--- config.mk ---
export PLATFORM = asap7
export DESIGN_NAME = seq_pattern_gen
export DESIGN_NICKNAME = d
export VERILOG_FILES = /design/src/rtl/seq_pattern_gen.sv
export SDC_FILE = /design/constraint.sdc
export NUM_CORES = 1
export LEC_CHECK = 0
export BUFFER_PORTS_ARGS = -buffer_cell BUFx2_ASAP7_75t_R
export CAP_MARGIN = 20
export CORE_MARGIN = 2.5
export CORE_UTILIZATION = 54
export CORNER = BC
export CTS_BUF_LIST = BUFx8_ASAP7_75t_R
export DETAILED_ROUTE_END_ITERATION = 10
export GPL_TIMING_DRIVEN = 1
export PLACE_DENSITY = 0.77
export SYNTH_ARGS = -nofsm -noshare
export SYNTH_HDL_FRONTEND = slang
export SYNTH_SLANG_ARGS = --single-unit
export TNS_END_PERCENT = 100
--- constraint.sdc ---
# times in ps, capacitances in fF
create_clock -name clk -period 195 [get_ports clk]
set_clock_uncertainty 20 [all_clocks]
set_input_delay 58.5 -clock clk [delete_from_list [all_inputs] [get_ports clk]]
set_output_delay 58.5 -clock clk [all_outputs]
set_load 0.5 [all_outputs]
--- src/rtl/seq_pattern_gen.sv ---
// Serial bit-pattern transmitter.
// On an accepted start, the pattern is sent MSB first, one bit per clock.
// The pattern is repeated repeat_n times, with gap_len idle cycles between repetitions.
// The pattern, repeat count and gap length are shadowed at start,
// so changes to the inputs during a transfer do not affect it.
// All outputs are registered and change only on a clock edge or on reset.
module seq_pattern_gen #(
    parameter int WIDTH = 4,
    parameter int CNT_W = 8,
    parameter int GAP_W = 4
) (
    input  logic             clk,
    input  logic             reset_n,
    input  logic             start,
    input  logic             abort,
    input  logic [WIDTH-1:0] pattern,
    input  logic [CNT_W-1:0] repeat_n,
    input  logic [GAP_W-1:0] gap_len,
    output logic             data_out,
    output logic             data_valid,
    output logic             frame_start,
    output logic             busy,
    output logic             done
);

    localparam int BIT_W = $clog2(WIDTH);
    localparam logic [BIT_W-1:0] MSB_IDX = BIT_W'(WIDTH - 1);

    typedef enum logic [1:0] {
        IDLE  = 2'd0,
        SHIFT = 2'd1,
        GAP   = 2'd2
    } state_t;

    state_t           state_q,       state_d;
    logic [WIDTH-1:0] pattern_q,     pattern_d;      // shadowed pattern
    logic [CNT_W-1:0] reps_q,        reps_d;         // repetitions left, including current one
    logic [GAP_W-1:0] gap_len_q,     gap_len_d;      // shadowed gap length
    logic [GAP_W-1:0] gap_cnt_q,     gap_cnt_d;      // idle cycles left in current gap
    logic [BIT_W-1:0] bit_idx_q,     bit_idx_d;      // index of the bit now on data_out
    logic             data_out_q,    data_out_d;
    logic             data_valid_q,  data_valid_d;
    logic             frame_start_q, frame_start_d;
    logic             busy_q,        busy_d;
    logic             done_q,        done_d;

    // Next-state and next-output logic.
    // The outputs are computed for the cycle that follows the edge.
    always_comb begin
        state_d       = state_q;
        pattern_d     = pattern_q;
        reps_d        = reps_q;
        gap_len_d     = gap_len_q;
        gap_cnt_d     = gap_cnt_q;
        bit_idx_d     = bit_idx_q;
        data_out_d    = 1'b0;
        data_valid_d  = 1'b0;
        frame_start_d = 1'b0;
        busy_d        = 1'b0;
        done_d        = 1'b0;

        case (state_q)
            IDLE: begin
                // A zero repeat count would describe an empty transfer, so it is dropped.
                if (start && (repeat_n != '0)) begin
                    state_d       = SHIFT;
                    pattern_d     = pattern;
                    reps_d        = repeat_n;
                    gap_len_d     = gap_len;
                    bit_idx_d     = MSB_IDX;
                    data_out_d    = pattern[WIDTH-1];
                    data_valid_d  = 1'b1;
                    frame_start_d = 1'b1;
                    busy_d        = 1'b1;
                end
            end

            SHIFT: begin
                if (abort) begin
                    state_d = IDLE;
                    reps_d  = '0;
                end else if (bit_idx_q != '0) begin
                    bit_idx_d    = bit_idx_q - BIT_W'(1);
                    data_out_d   = pattern_q[bit_idx_d];
                    data_valid_d = 1'b1;
                    busy_d       = 1'b1;
                end else if (reps_q > CNT_W'(1)) begin
                    reps_d = reps_q - CNT_W'(1);
                    busy_d = 1'b1;
                    if (gap_len_q != '0) begin
                        state_d   = GAP;
                        gap_cnt_d = gap_len_q;
                    end else begin
                        // With no gap, the next MSB follows bit 0 directly.
                        bit_idx_d     = MSB_IDX;
                        data_out_d    = pattern_q[WIDTH-1];
                        data_valid_d  = 1'b1;
                        frame_start_d = 1'b1;
                    end
                end else begin
                    state_d = IDLE;
                    reps_d  = '0;
                    done_d  = 1'b1;
                end
            end

            GAP: begin
                if (abort) begin
                    state_d   = IDLE;
                    reps_d    = '0;
                    gap_cnt_d = '0;
                end else if (gap_cnt_q == GAP_W'(1)) begin
                    state_d       = SHIFT;
                    gap_cnt_d     = '0;
                    bit_idx_d     = MSB_IDX;
                    data_out_d    = pattern_q[WIDTH-1];
                    data_valid_d  = 1'b1;
                    frame_start_d = 1'b1;
                    busy_d        = 1'b1;
                end else begin
                    gap_cnt_d = gap_cnt_q - GAP_W'(1);
                    busy_d    = 1'b1;
                end
            end

            default: begin
                state_d = IDLE;
            end
        endcase
    end

    // State, shadow and output registers.
    // Reset clears these registers asynchronously, which drops any transfer in progress.
    always_ff @(posedge clk or negedge reset_n) begin
        if (!reset_n) begin
            state_q       <= IDLE;
            pattern_q     <= '0;
            reps_q        <= '0;
            gap_len_q     <= '0;
            gap_cnt_q     <= '0;
            bit_idx_q     <= '0;
            data_out_q    <= 1'b0;
            data_valid_q  <= 1'b0;
            frame_start_q <= 1'b0;
            busy_q        <= 1'b0;
            done_q        <= 1'b0;
        end else begin
            state_q       <= state_d;
            pattern_q     <= pattern_d;
            reps_q        <= reps_d;
            gap_len_q     <= gap_len_d;
            gap_cnt_q     <= gap_cnt_d;
            bit_idx_q     <= bit_idx_d;
            data_out_q    <= data_out_d;
            data_valid_q  <= data_valid_d;
            frame_start_q <= frame_start_d;
            busy_q        <= busy_d;
            done_q        <= done_d;
        end
    end

    assign data_out    = data_out_q;
    assign data_valid  = data_valid_q;
    assign frame_start = frame_start_q;
    assign busy        = busy_q;
    assign done        = done_q;

endmodule

# Word-level counts from Yosys, hierarchy flattened

Cells that the tools add are included.

Bits in writable memories: 0
Word-level logic and storage cells: 103
Output and inout port bits: 5
Bits in latches: 0
Flip-flop bits (word level): 29
Memories kept: 0
Memory bits (read-only): 0
Bits of input ports: 20

Add/subtract/negate cells: 3
Muxes and demuxes: 59
Reduce and logical (&&, ||, !) cells: 12
Eq/ne operators: 16
Multiply operators: 0
$lt $le $gt $ge: 2
Bitwise logic cells: 0
Shifts and indexed selects: 0
Divide/modulo/power cells: 0

Operators by type and width:

| operator            | count |
|---|---|
| $mux 8              | 5 |
| $mux 2              | 14 |
| $mux 1              | 25 |
| $mux 4              | 6 |
| $pmux 8 s3          | 1 |
| $ne 2x2->1 const B  | 8 |
| $ne 3x3->1 const B  | 4 |
| $pmux 1 s3          | 4 |
| $pmux 2 s3          | 2 |
| $gt 8x1->1 const B  | 1 |
| $pmux 4 s2          | 1 |
| $reduce_and 4->1    | 2 |
| $reduce_bool 8->1   | 1 |
| $sub 8x1->8 const B | 1 |
| $reduce_and 7->1    | 1 |
| $reduce_and 5->1    | 1 |
| $eq 4x1->1 const B  | 1 |
| $ne 4x4->1 const B  | 1 |
| $reduce_bool 2->1   | 2 |
| $reduce_bool 4->1   | 1 |
| $sub 4x1->4 const B | 1 |
| $lt 2x3->1 const B  | 1 |
| $reduce_bool 3->1   | 1 |
| $bmux 1 s2          | 1 |
| other kinds (6)     | 6 |

# Logic depth before layout (Yosys ltp)

Gate-level depths: netlist (run 1).

Depth after elaboration: 6
Gate-level depth with buffers: 8

# Worst setup path after synthesis (run 1)

OpenSTA, ideal clock, no wires.

Kind: input-to-reg
Start: input port repeat_n[4]
End: register reps_q[2]
Data required time: 159.4 ps
Path slack: -19.2 ps
Cell stages on the path: 7
Arrival: 178.6 ps
Library setup time: 15.6 ps
Cell sequence: OR4x1 OA21x2 BUFx6f AO221x1 BUFx6f OA21x2 OAI22x1

Cells in the longest elaborated chain, start to end: 4

RTL lines:

| what                       | line | RTL |
|---|---|---|
| from (decl)                | 17   | `input logic [CNT_W-1:0] repeat_n,` |
| $reduce_bool 8->1          | 65   | `if (start && (repeat_n != '0)) begin` |
| $logic_and 1x1->1          | 65   |  |
| $ne 2x2->1 (no line)       | -    |  |
| $reduce_and 4->1 (no line) | -    |  |
| to (signal assigned)       | 150  | `reps_q <= reps_d;` |
| to (decl)                  | 37   | `logic [CNT_W-1:0] reps_q, reps_d;` |

Every way passes these cells.
A chain may end at the register's enable or synchronous reset.

# Worst setup path after layout (run 1)

Start: register reps_q[2]
End: register gap_cnt_q[0]

Cells in the longest elaborated chain, start to end: 3

RTL lines:

| what                       | line | RTL |
|---|---|---|
| $gt 8x1->1                 | 87   | `end else if (reps_q > CNT_W'(1)) begin` |
| $ne 2x2->1 (no line)       | -    |  |
| $reduce_and 5->1 (no line) | -    |  |
| to (signal assigned)       | 152  | `gap_cnt_q <= gap_cnt_d;` |
| to (decl)                  | 39   | `logic [GAP_W-1:0] gap_cnt_q, gap_cnt_d;` |

Every way passes these cells.

==> impl_metrics.ini, run 1 <==
[status]
run_status = finished with violations
violations = negative setup slack

[placement]
numPlacedInstances = 296
post-dp-hpwl_um = 422
globalplace.congestion = 0.524
buffer_ports.inserted = 24

[job]
maxCapViolCount = 0

[global_route]
grt_pass1_vias = 1833
grt_use_total_pct = 4.84
globalRouteOverflowTotal = 0
grt.m2_usage_pct = 9.51
grt-busiest-layer = M3
pin_count_of_the_biggest_net_entering_global_routing = 30
grt.m3_usage_pct = 9.75
grt_pass1_wl_um = 866
m4_usage_pct = 1.86

[floorplan]
floorplan.initialDensity_pct = 56.9
fp.dieW_um = 11.8
io-pin-count = 25
core.rowCount = 24
core_sq_um = 43.4
die_area_sq_um = 138
floorplan.die.height_um = 11.8

[logic_synthesis]
synthDistinctLibCells = 34
netlist_instances = 172
synth_top_cell_by_area = DFFASRHQNx1
yosys_warnings = 1
postSynth.topFlopCell = DFFASRHQNx1
synthArstFlopShare_pct = 100
ys_seq_elements = 29
mapped_cell_area_sq_um = 24.7
synth_largest_type_area_fraction_pct = 44.6
synthesis.area_per_instance_sq_um = 0.143
synth_sequential_area_ratio_pct = 44.6
synth.top_cells.by_area = DFFASRHQNx1 (45%), AO21x1 (6.4%), INVx1 (4.4%)

[cells_and_area]
finish.net_count = 286
layout_common_cells = BUFx3 (38), DFFASRHQNx1 (29), TIEHIx1 (29), INVx1 (26), BUFx2 (24)
leading_cell_type_in_the_layout_fill_and_taps_excluded = BUFx3
area.growth.synth_to_final_pct = 36.5
layout.core_utilization_pct = 77.6
finish.cell_count_without_fillers = 315
layout-drive-gt1-share_pct = 40.1
layout.filler_cells = 186
antenna_cells_inserted = 0

[clocking]
worstSkewPairLatency_ps = 36
clk_root_buffer_cell = BUFx8
cts_tree = done
tritoncts_num_sinks = 29
cts_hold_buffers = 0
cts-htree-levels = 2
clkSlewWorstSetupHoldPaths_ps = 10
cts_inserted_buffers = 5
clock_tree.buffer_depth = 2

[timing]
fmax_mhz = 4980
holdWs_ps = 16.0
layout_min_cycle_time_ps = 201
final_hold_viol_count = 0
final-max-slew-violation-count = 0
max-slew-margin-rel_pct = 70.7
grt_setup_unrepaired = true
worst_slack_ps = -5.83
tightestPinTransition_ps = 93.6
finalSetupViolCount = 5
layout_worst_path_cycle_share_pct = 103

[worst_setup_path]
setup.worst_path.end_class = register
start_kind = register
largest_fanout_on_the_critical_path = 8
timing.critical_path.required_ps = 197
path_class = reg -> reg
critPathArrivalTime_ps = 203

[drt]
route.final.wire_length_um = 572
detail_route.vias_per_cell = 6.37
avgRoutedWirePerCell_um = 1.82
drc_violations_left = 0
detail_route.first_pass.iterations = 4
vias = 2005
drtAntennaViolNets = 0
initialDrtViolationCount = 34

[power]
p_per_area_mw_per_mm2 = 39400
power_leakage_nw = 17.7
ir_drop_mv = 8.65

[hold_path]
worstHoldPathType = in -> reg
power by group:
| group | total [mW] | switching, mW | internal, mW |
|---|---|---|---|
| sequential | 0.411 | 0.0641 | 0.347 |
| clock | 0.226 | 0.0837 | 0.142 |
| combinational | 0.691 | 0.324 | 0.367 |
| total | 1.33 | 0.472 | 0.856 |
registers in the layout, summed over array words and instances, names as in the netlist:
register	cells
data_valid	1
busy	1
reps_q	8
gap_cnt_q	4
done	1
data_out	1
pattern_q	4
state_q	2
gap_len_q	4
frame_start	1
bit_idx_q	2
worst max-delay path: stages, from the launching register on:
cell and delay, ps:
DFFASRHQNx1 44, AND4x2 33, AO21x1 18, AOI22x1 23, OA211x2 38, AOI21x1 10
per-stage QoR:
step	total power, mW	area (sq um)	setup WS, ps	setup TNS (ps)
after floorplan	0.876	25.9	-19.2	-124
after global placement	1.03	31.0	-27.8	-465
after detailed placement	1.04	31.0	-30.1	-504
after CTS	1.28	32.6	-6.37	-6.76
after global routing	1.37	33.7	-10.7	-53.4
final	1.33	33.7	-5.83	-12.2
logic make-up after synthesis:
kind of cell	after synthesis	share of synthesized area, %
buffers and inverters	35	8.27
AOI/OAI and AO/OA	62	29.9
and+or+nand+nor	45	17.1
other	1	0.177
DFF	29	44.6
layout make-up:
class                   instances  area [sq um]  area share [%]
multi-input cells             108          12.0            35.5
flip-flops and latches         29          11.0            32.7
repair buffers                 66          5.66            16.8
well taps                      48          1.40            4.16
tie cells                      29          1.27            3.77
inverters                      27          1.22            3.64
clock buffers                   6          1.05            3.12
clock inverters                 2         0.117           0.346
metal layers:
layer,routed length [um],vias to the layer above
M3,289,137
M2,188,1074
M6,0,0
M4,59,24
M1,-,770
M7,0,-
M5,35,0
Yosys cell counts (4+ instances only):
master	count
OR3x1	5
AO22x2	6
INVx1	25
NAND2x1	10
AND3x1	7
AO221x1	4
NOR2x1	7
DFFASRHQNx1	29
OA21x2	6
AO21x1	18
AND2x2	7
AO32x1	7
OAI21x1	7
worst paths after layout:
| kind | from | to | slack (ps) | cells past startpoint |
|---|---|---|---|---|
| min | gap_len[1] | gap_len_q[1] | 16 | 2 |
| max in group asynchronous | reset_n | pattern_q[0] | 119 | 1 |
| max reg2reg | reps_q[2] | gap_cnt_q[0] | -6 | 5 |
| max | reps_q[2] | gap_cnt_q[0] | -6 | 5 |
| min reg2reg | reps_q[5] | reps_q[5] | 28 | 2 |
| min in group asynchronous | reset_n | reps_q[0] | 18 | 1 |
timing repair:
| item | 4_1_cts | 5_1_grt |
|---|---|---|
| gates resized for setup | 7 | 7 |
| endpoints found under the setup margin | 13 | 14 |
| pin swaps | 3 | 6 |
| setup buffers | 2 | 8 |
| cloned | 0 | 1 |
Note: power is estimated with default switching activity, not from simulation.
==> inputs of run 2 (changes only) <==
Settings changed: CELL_PAD_IN_SITES_DETAIL_PLACEMENT from default to 1, CELL_PAD_IN_SITES_GLOBAL_PLACEMENT from default to 1, CORE_UTILIZATION 54 to 43, CTS_BUF_LIST BUFx8_ASAP7_75t_R to BUFx2_ASAP7_75t_R BUFx4_ASAP7_75t_R BUFx8_ASAP7_75t_R, PLACE_DENSITY 0.77 to 0.76.
==> run 2 against run 1 <==
  * The flow still finishes with violations (negative setup slack)
  * Routed wire length grew 11%
  * Count of clock-buffer cells in the layout rose by 1
  * Via count is 1.6% higher
  * Largest cell class unchanged
  * Critical endpoint is now reps_q[3]
  * Largest power group unchanged
==> impl_metrics.ini, run 2 (same netlist as run 1, synthesis figures left out) <==
[drt]
avgRoutedWirePerCell_um = 1.98
drt-m2-wl_um = 219
drtAntennaViolNets = 0
drc_violations_left = 0
initialDrtViolationCount = 57
vias = 2038
detail_route.first_pass.iterations = 4
dr_wl_m3_um = 326
wl_m4_um = 56
route.final.wire_length_um = 635
detail_route.vias_per_cell = 6.35

[global_route]
grt_pass1_vias = 1990
globalRouteOverflowTotal = 0
pin_count_of_the_biggest_net_entering_global_routing = 30
grt_use_total_pct = 4.90
grt_pass1_wl_um = 1020

[cells_and_area]
largest_reg_flops = 8
antenna_cells_inserted = 0
layout_common_cells = BUFx3 (36), DFFASRHQNx1 (29), TIEHIx1 (29), BUFx2 (29), INVx1 (25)
leading_cell_type_in_the_layout_fill_and_taps_excluded = BUFx3
registers.top_by_ff_count = reps_q
multi_input_gate_area_sq_um = 11.8
area.growth.synth_to_final_pct = 35.5
seqCellArea_sq_um = 11.0
layout-drive-gt1-share_pct = 40.1
finish.net_count = 286
layout.filler_cells = 422

[hold_path]
worstHoldPathType = in -> async

[worst_setup_path]
crit_path_max_incr_delay_ps = 50
timing.critical_path.required_ps = 199
r2r-end = reps_q[3]
delay_heaviest_family_cp = compound AO/OA/AOI/OAI gates
r2r.worst_path.cells = 6
crit_buf_inv = 2
timing.reg2reg.setup_slack_ps = -8
setup.worst_path.end_class = register
path_class = reg -> reg
crit_path_top_delay_cell = DFFASRHQNx1
crit_chain = BUFx3 -> AND3x1 -> OA21x2 -> AO221x2 -> BUFx6f -> AO22x2
start_kind = register
crit_path_cell_count = 6
largest_fanout_on_the_critical_path = 6
r2r_start = state_q[0]
critPathArrivalTime_ps = 206

[power]
power_leakage_nw = 17.0
p_per_area_mw_per_mm2 = 37600
power_total_mw = 1.26
ir_drop_mv = 5.75

[placement]
post-dp-hpwl_um = 494
globalplace.congestion = 0.587
buffer_ports.inserted = 24
pre_cts_slack_ps = -29.4

[timing]
holdWs_ps = 7.85
worst_slack_ps = -7.61
final-max-slew-violation-count = 0
fmax_mhz = 4940
tightestPinTransition_ps = 104
finalSetupViolCount = 9
setup_tns_ps = -53.1
layout_min_cycle_time_ps = 203
max-slew-margin-rel_pct = 67.4
final_hold_viol_count = 0
layout_worst_path_cycle_share_pct = 104
grt_setup_unrepaired = true

[clocking]
cts_tree = done
clock_tree.buffer_depth = 2
clk_root_buffer_cell = BUFx2
worstSkewPairLatency_ps = 37
cts-htree-levels = 2
clkSlewWorstSetupHoldPaths_ps = 21
cts_inserted_buffers = 5
tritoncts_num_sinks = 29

[floorplan]
io-pin-count = 25
die_area_sq_um = 158
floorplan.die.height_um = 12.6
fp.dieW_um = 12.6
floorplan.initialDensity_pct = 45.1
core_sq_um = 54.7
core.rowCount = 27

[job]
maxCapViolCount = 0

[status]
run_status = finished with violations
violations = negative setup slack
run 2: cell types whose count changed in the layout (fill, tap and decap cells not counted), moves of 2 or more:
cell,previous run,this run
BUFx2,24,29
INVx3,2,0
BUFx3,38,36
BUFx8,6,2
BUFx4f,0,2
INVx2,1,3
run 2: worst max-delay path by stage:
| stage | startpoint | to | slack [ps] |
|---|---|---|---|
| after global routing | state_q[0] | reps_q[1] | -13 |
| after detailed placement | repeat_n[0] | reps_q[5] | -29 |
| after global placement | repeat_n[0] | reps_q[2] | -28 |
| after CTS | state_q[0] | reps_q[3] | -6 |
| after floorplan | repeat_n[4] | reps_q[2] | -19 |
| final | state_q[0] | reps_q[3] | -8 |
run 2: final cells by class:
type	instances	area share, %
tie	29	3.79
clock buffer	7	2.14
sequential	29	32.9
clock inverter	1	0.174
multi-input combinational	107	35.2
inverter	27	3.62
tap	54	4.71
timing repair buffer	67	17.5
run 2: power breakdown:
group | switching (mW) | internal [mW] | leakage, nW | total, mW
sequential | 0.0655 | 0.344 | 3.33 | 0.410
clock | 0.0793 | 0.0819 | 0.554 | 0.161
combinational | 0.323 | 0.362 | 13.1 | 0.685
run 2: per-layer routing:
metal	global-route usage [%]	part of all wire (%)
M2	9.64	34
M3	10.1	51
M4	1.87	8.8
M5	2.08	5.2
M6	0	0
M7	0	0
run 2: metrics by stage:
stage	area [sq um]	util, %	cells
floorplan	25.9	-	200
global placement	31.7	57.9	307
detailed placement	31.7	57.9	307
CTS	33.1	60.5	319
global route	33.4	61.1	321
finish	33.4	61.1	321
run 2: timing repair:
item,4_1_cts,5_1_grt
endpoints found under the hold margin,0,0
gates resized for setup,7,5
pin swaps,1,2
setup buffers,4,2
endpoints found under the setup margin,14,22
hold buffers,0,0
==> inputs of run 3 (changes only) <==
Settings changed: CTS_CLUSTER_DIAMETER from default to 30, REMOVE_ABC_BUFFERS from default to 1.
==> run 3 against run 2 <==
  * The flow still finishes with violations (negative setup slack)
  * Utilization up 0.40 points
  * Hold slack better by 2.7 ps
  * Combinational power increased by 1%
  * Non-clock buffer count is 1 lower
  * Setup slack improved by 3.1 ps
  * Critical endpoint is now reps_q[0]
  * Highest routed layer unchanged
==> impl_metrics.ini, run 3 (same netlist as run 1, synthesis figures left out) <==
[status]
run_status = finished with violations
violations = negative setup slack

[placement]
globalplace.congestion = 0.586
post-dp-hpwl_um = 471
pre_cts_slack_ps = -32.6
buffer_ports.inserted = 24
post_dp_cell_area_sq_um = 31.5

[worst_setup_path]
timing.reg2reg.setup_slack_ps = -5
r2r.worst_path.cells = 7
start_kind = register
startpoint = state_q[1]
path_class = reg -> reg
crit_chain = BUFx3 -> INVx3 -> AND2x4 -> BUFx6f -> AOI221x1 -> AO221x1 -> OA21x2
crit_path_max_incr_delay_ps = 47
largest_fanout_on_the_critical_path = 5
timing.critical_path.required_ps = 200
crit_path_top_delay_cell = DFFASRHQNx1
r2r_start = state_q[1]
r2r-end = reps_q[0]
critPathArrivalTime_ps = 205
setup.worst_path.end_class = register

[timing]
final_hold_viol_count = 0
setup_tns_ps = -23.7
layout_min_cycle_time_ps = 200
final-max-slew-violation-count = 0
worst_slack_ps = -4.52
layout_worst_path_cycle_share_pct = 102
fmax_mhz = 5010
tightestPinTransition_ps = 95.2
finalSetupViolCount = 12
max-slew-margin-rel_pct = 70.2
grt_setup_unrepaired = true

[power]
netSwitchingPower_uw = 476
power_leakage_nw = 17.6
ir_drop_mv = 6.10
seqPwrFrac_pct = 32.6
p_per_area_mw_per_mm2 = 37100
clock_power_share_pct = 12.0
internal_power_uw = 771
switching_share_pct = 38.2
pwr-share-comb_pct = 55.4
power_total_mw = 1.25

[clocking]
clkSlewWorstSetupHoldPaths_ps = 23
cts_tree = done
cts_hold_buffers = 0
clk_root_buffer_cell = BUFx2
worstSkewPairLatency_ps = 38
tritoncts_num_sinks = 29
cts_inserted_buffers = 5
clock_tree.buffer_depth = 2
cts-htree-levels = 2

[drt]
detail_route.vias_per_cell = 6.28
dr_wl_m3_um = 314
initialDrtViolationCount = 91
route.final.wire_length_um = 629
detail_route.first_pass.iterations = 4
drc_violations_left = 0
wl_m4_um = 54
vias = 2016
drtAntennaViolNets = 0
avgRoutedWirePerCell_um = 1.96
drt-m2-wl_um = 237

[global_route]
grt_pass1_vias = 2010
grt_use_total_pct = 4.55
globalRouteOverflowTotal = 0
grt_pass1_wl_um = 949
pin_count_of_the_biggest_net_entering_global_routing = 30

[floorplan]
core.rowCount = 27
core_sq_um = 54.7
floorplan.die.height_um = 12.6
floorplan.initialDensity_pct = 45.1
io-pin-count = 25
die_area_sq_um = 158
fp.dieW_um = 12.6

[cells_and_area]
layout-drive-gt1-share_pct = 40.4
layout_common_cells = BUFx3 (35), DFFASRHQNx1 (29), TIEHIx1 (29), BUFx2 (29), INVx1 (24)
leading_cell_type_in_the_layout_fill_and_taps_excluded = BUFx3
antenna_cells_inserted = 0
layout.filler_cells = 415
design_area_sq_um = 33.7
registers.top_by_ff_count = reps_q
area.growth.synth_to_final_pct = 36.4
largest_reg_flops = 8
finish.net_count = 286

[hold_path]
hold-path-endpoint = pattern_q[1]
worstHoldPathCells = 2
worstHoldPathType = in -> reg
min-delay-start = pattern[1]

[job]
maxCapViolCount = 0
==> run 3: what timing repair did <==
item,4_1_cts,5_1_grt
resized for setup,13,2
setup buffers,5,2
gates cloned,0,2
pin swaps,6,7
hold endpoints to repair,0,0
setup endpoints to repair,13,14
==> run 3: through the flow <==
| step | hold WS (ps) | cells | utilization [%] |
|---|---|---|---|
| 2_1_floorplan | 19.1 | 192 | - |
| 6_report | 10.5 | 321 | 61.5 |
| 3_3_place_gp | 27.8 | 304 | 57.5 |
| 5_1_grt | 8.35 | 321 | 61.5 |
| 3_5_place_dp | 28.5 | 304 | 57.5 |
| 4_1_cts | 9.91 | 317 | 60.6 |
==> run 3: layer usage <==
layer	vias to the layer above	global-route usage (%)	part of all wire, %
M5	0	1.45	3.5
M2	1120	8.92	38
M7	-	0	0
M4	18	1.92	8.6
M1	770	-	-
M3	108	9.67	50
M6	0	0	0
==> run 3: how the worst max path moves through the flow <==
stage,slack (ps),to,cells past startpoint
6_report,-5,reps_q[0],7
5_1_grt,-9,gap_cnt_q[3],8
4_1_cts,-3,gap_cnt_q[3],7
3_5_place_dp,-33,bit_idx_q[1],7
3_3_place_gp,-32,bit_idx_q[1],7
2_1_floorplan,-47,reps_q[2],5
==> run 3: area by class of cell <==
type                    instances  area, sq um  area share (%)
tie cells                      29         1.27            3.77
flip-flops and latches         29         11.0            32.7
multi-input cells             108         12.0            35.5
inverters                      27         1.25            3.73
clock inverters                 2        0.160           0.477
clock buffers                   6        0.539            1.60
repair buffers                 66         5.90            17.5
well taps                      54         1.57            4.68
==> run 3: worst max-delay path: cells and delay by family, from the launching register on <==
family                 cells  cell delay [ps]
buffers and inverters      3               40
and+or+nand+nor            1               16
AOI/OAI and AO/OA          3               62
DFF                        1               47
==> run 3: power by group through the flow <==
stage          Clock [mW]  Combinational (mW)  Sequential, mW
2_1_floorplan           0               0.410           0.434
3_3_place_gp            0               0.623           0.411
3_5_place_dp            0               0.633           0.415
4_1_cts             0.151               0.667           0.408
5_1_grt             0.158               0.717           0.413
6_report            0.150               0.692           0.407
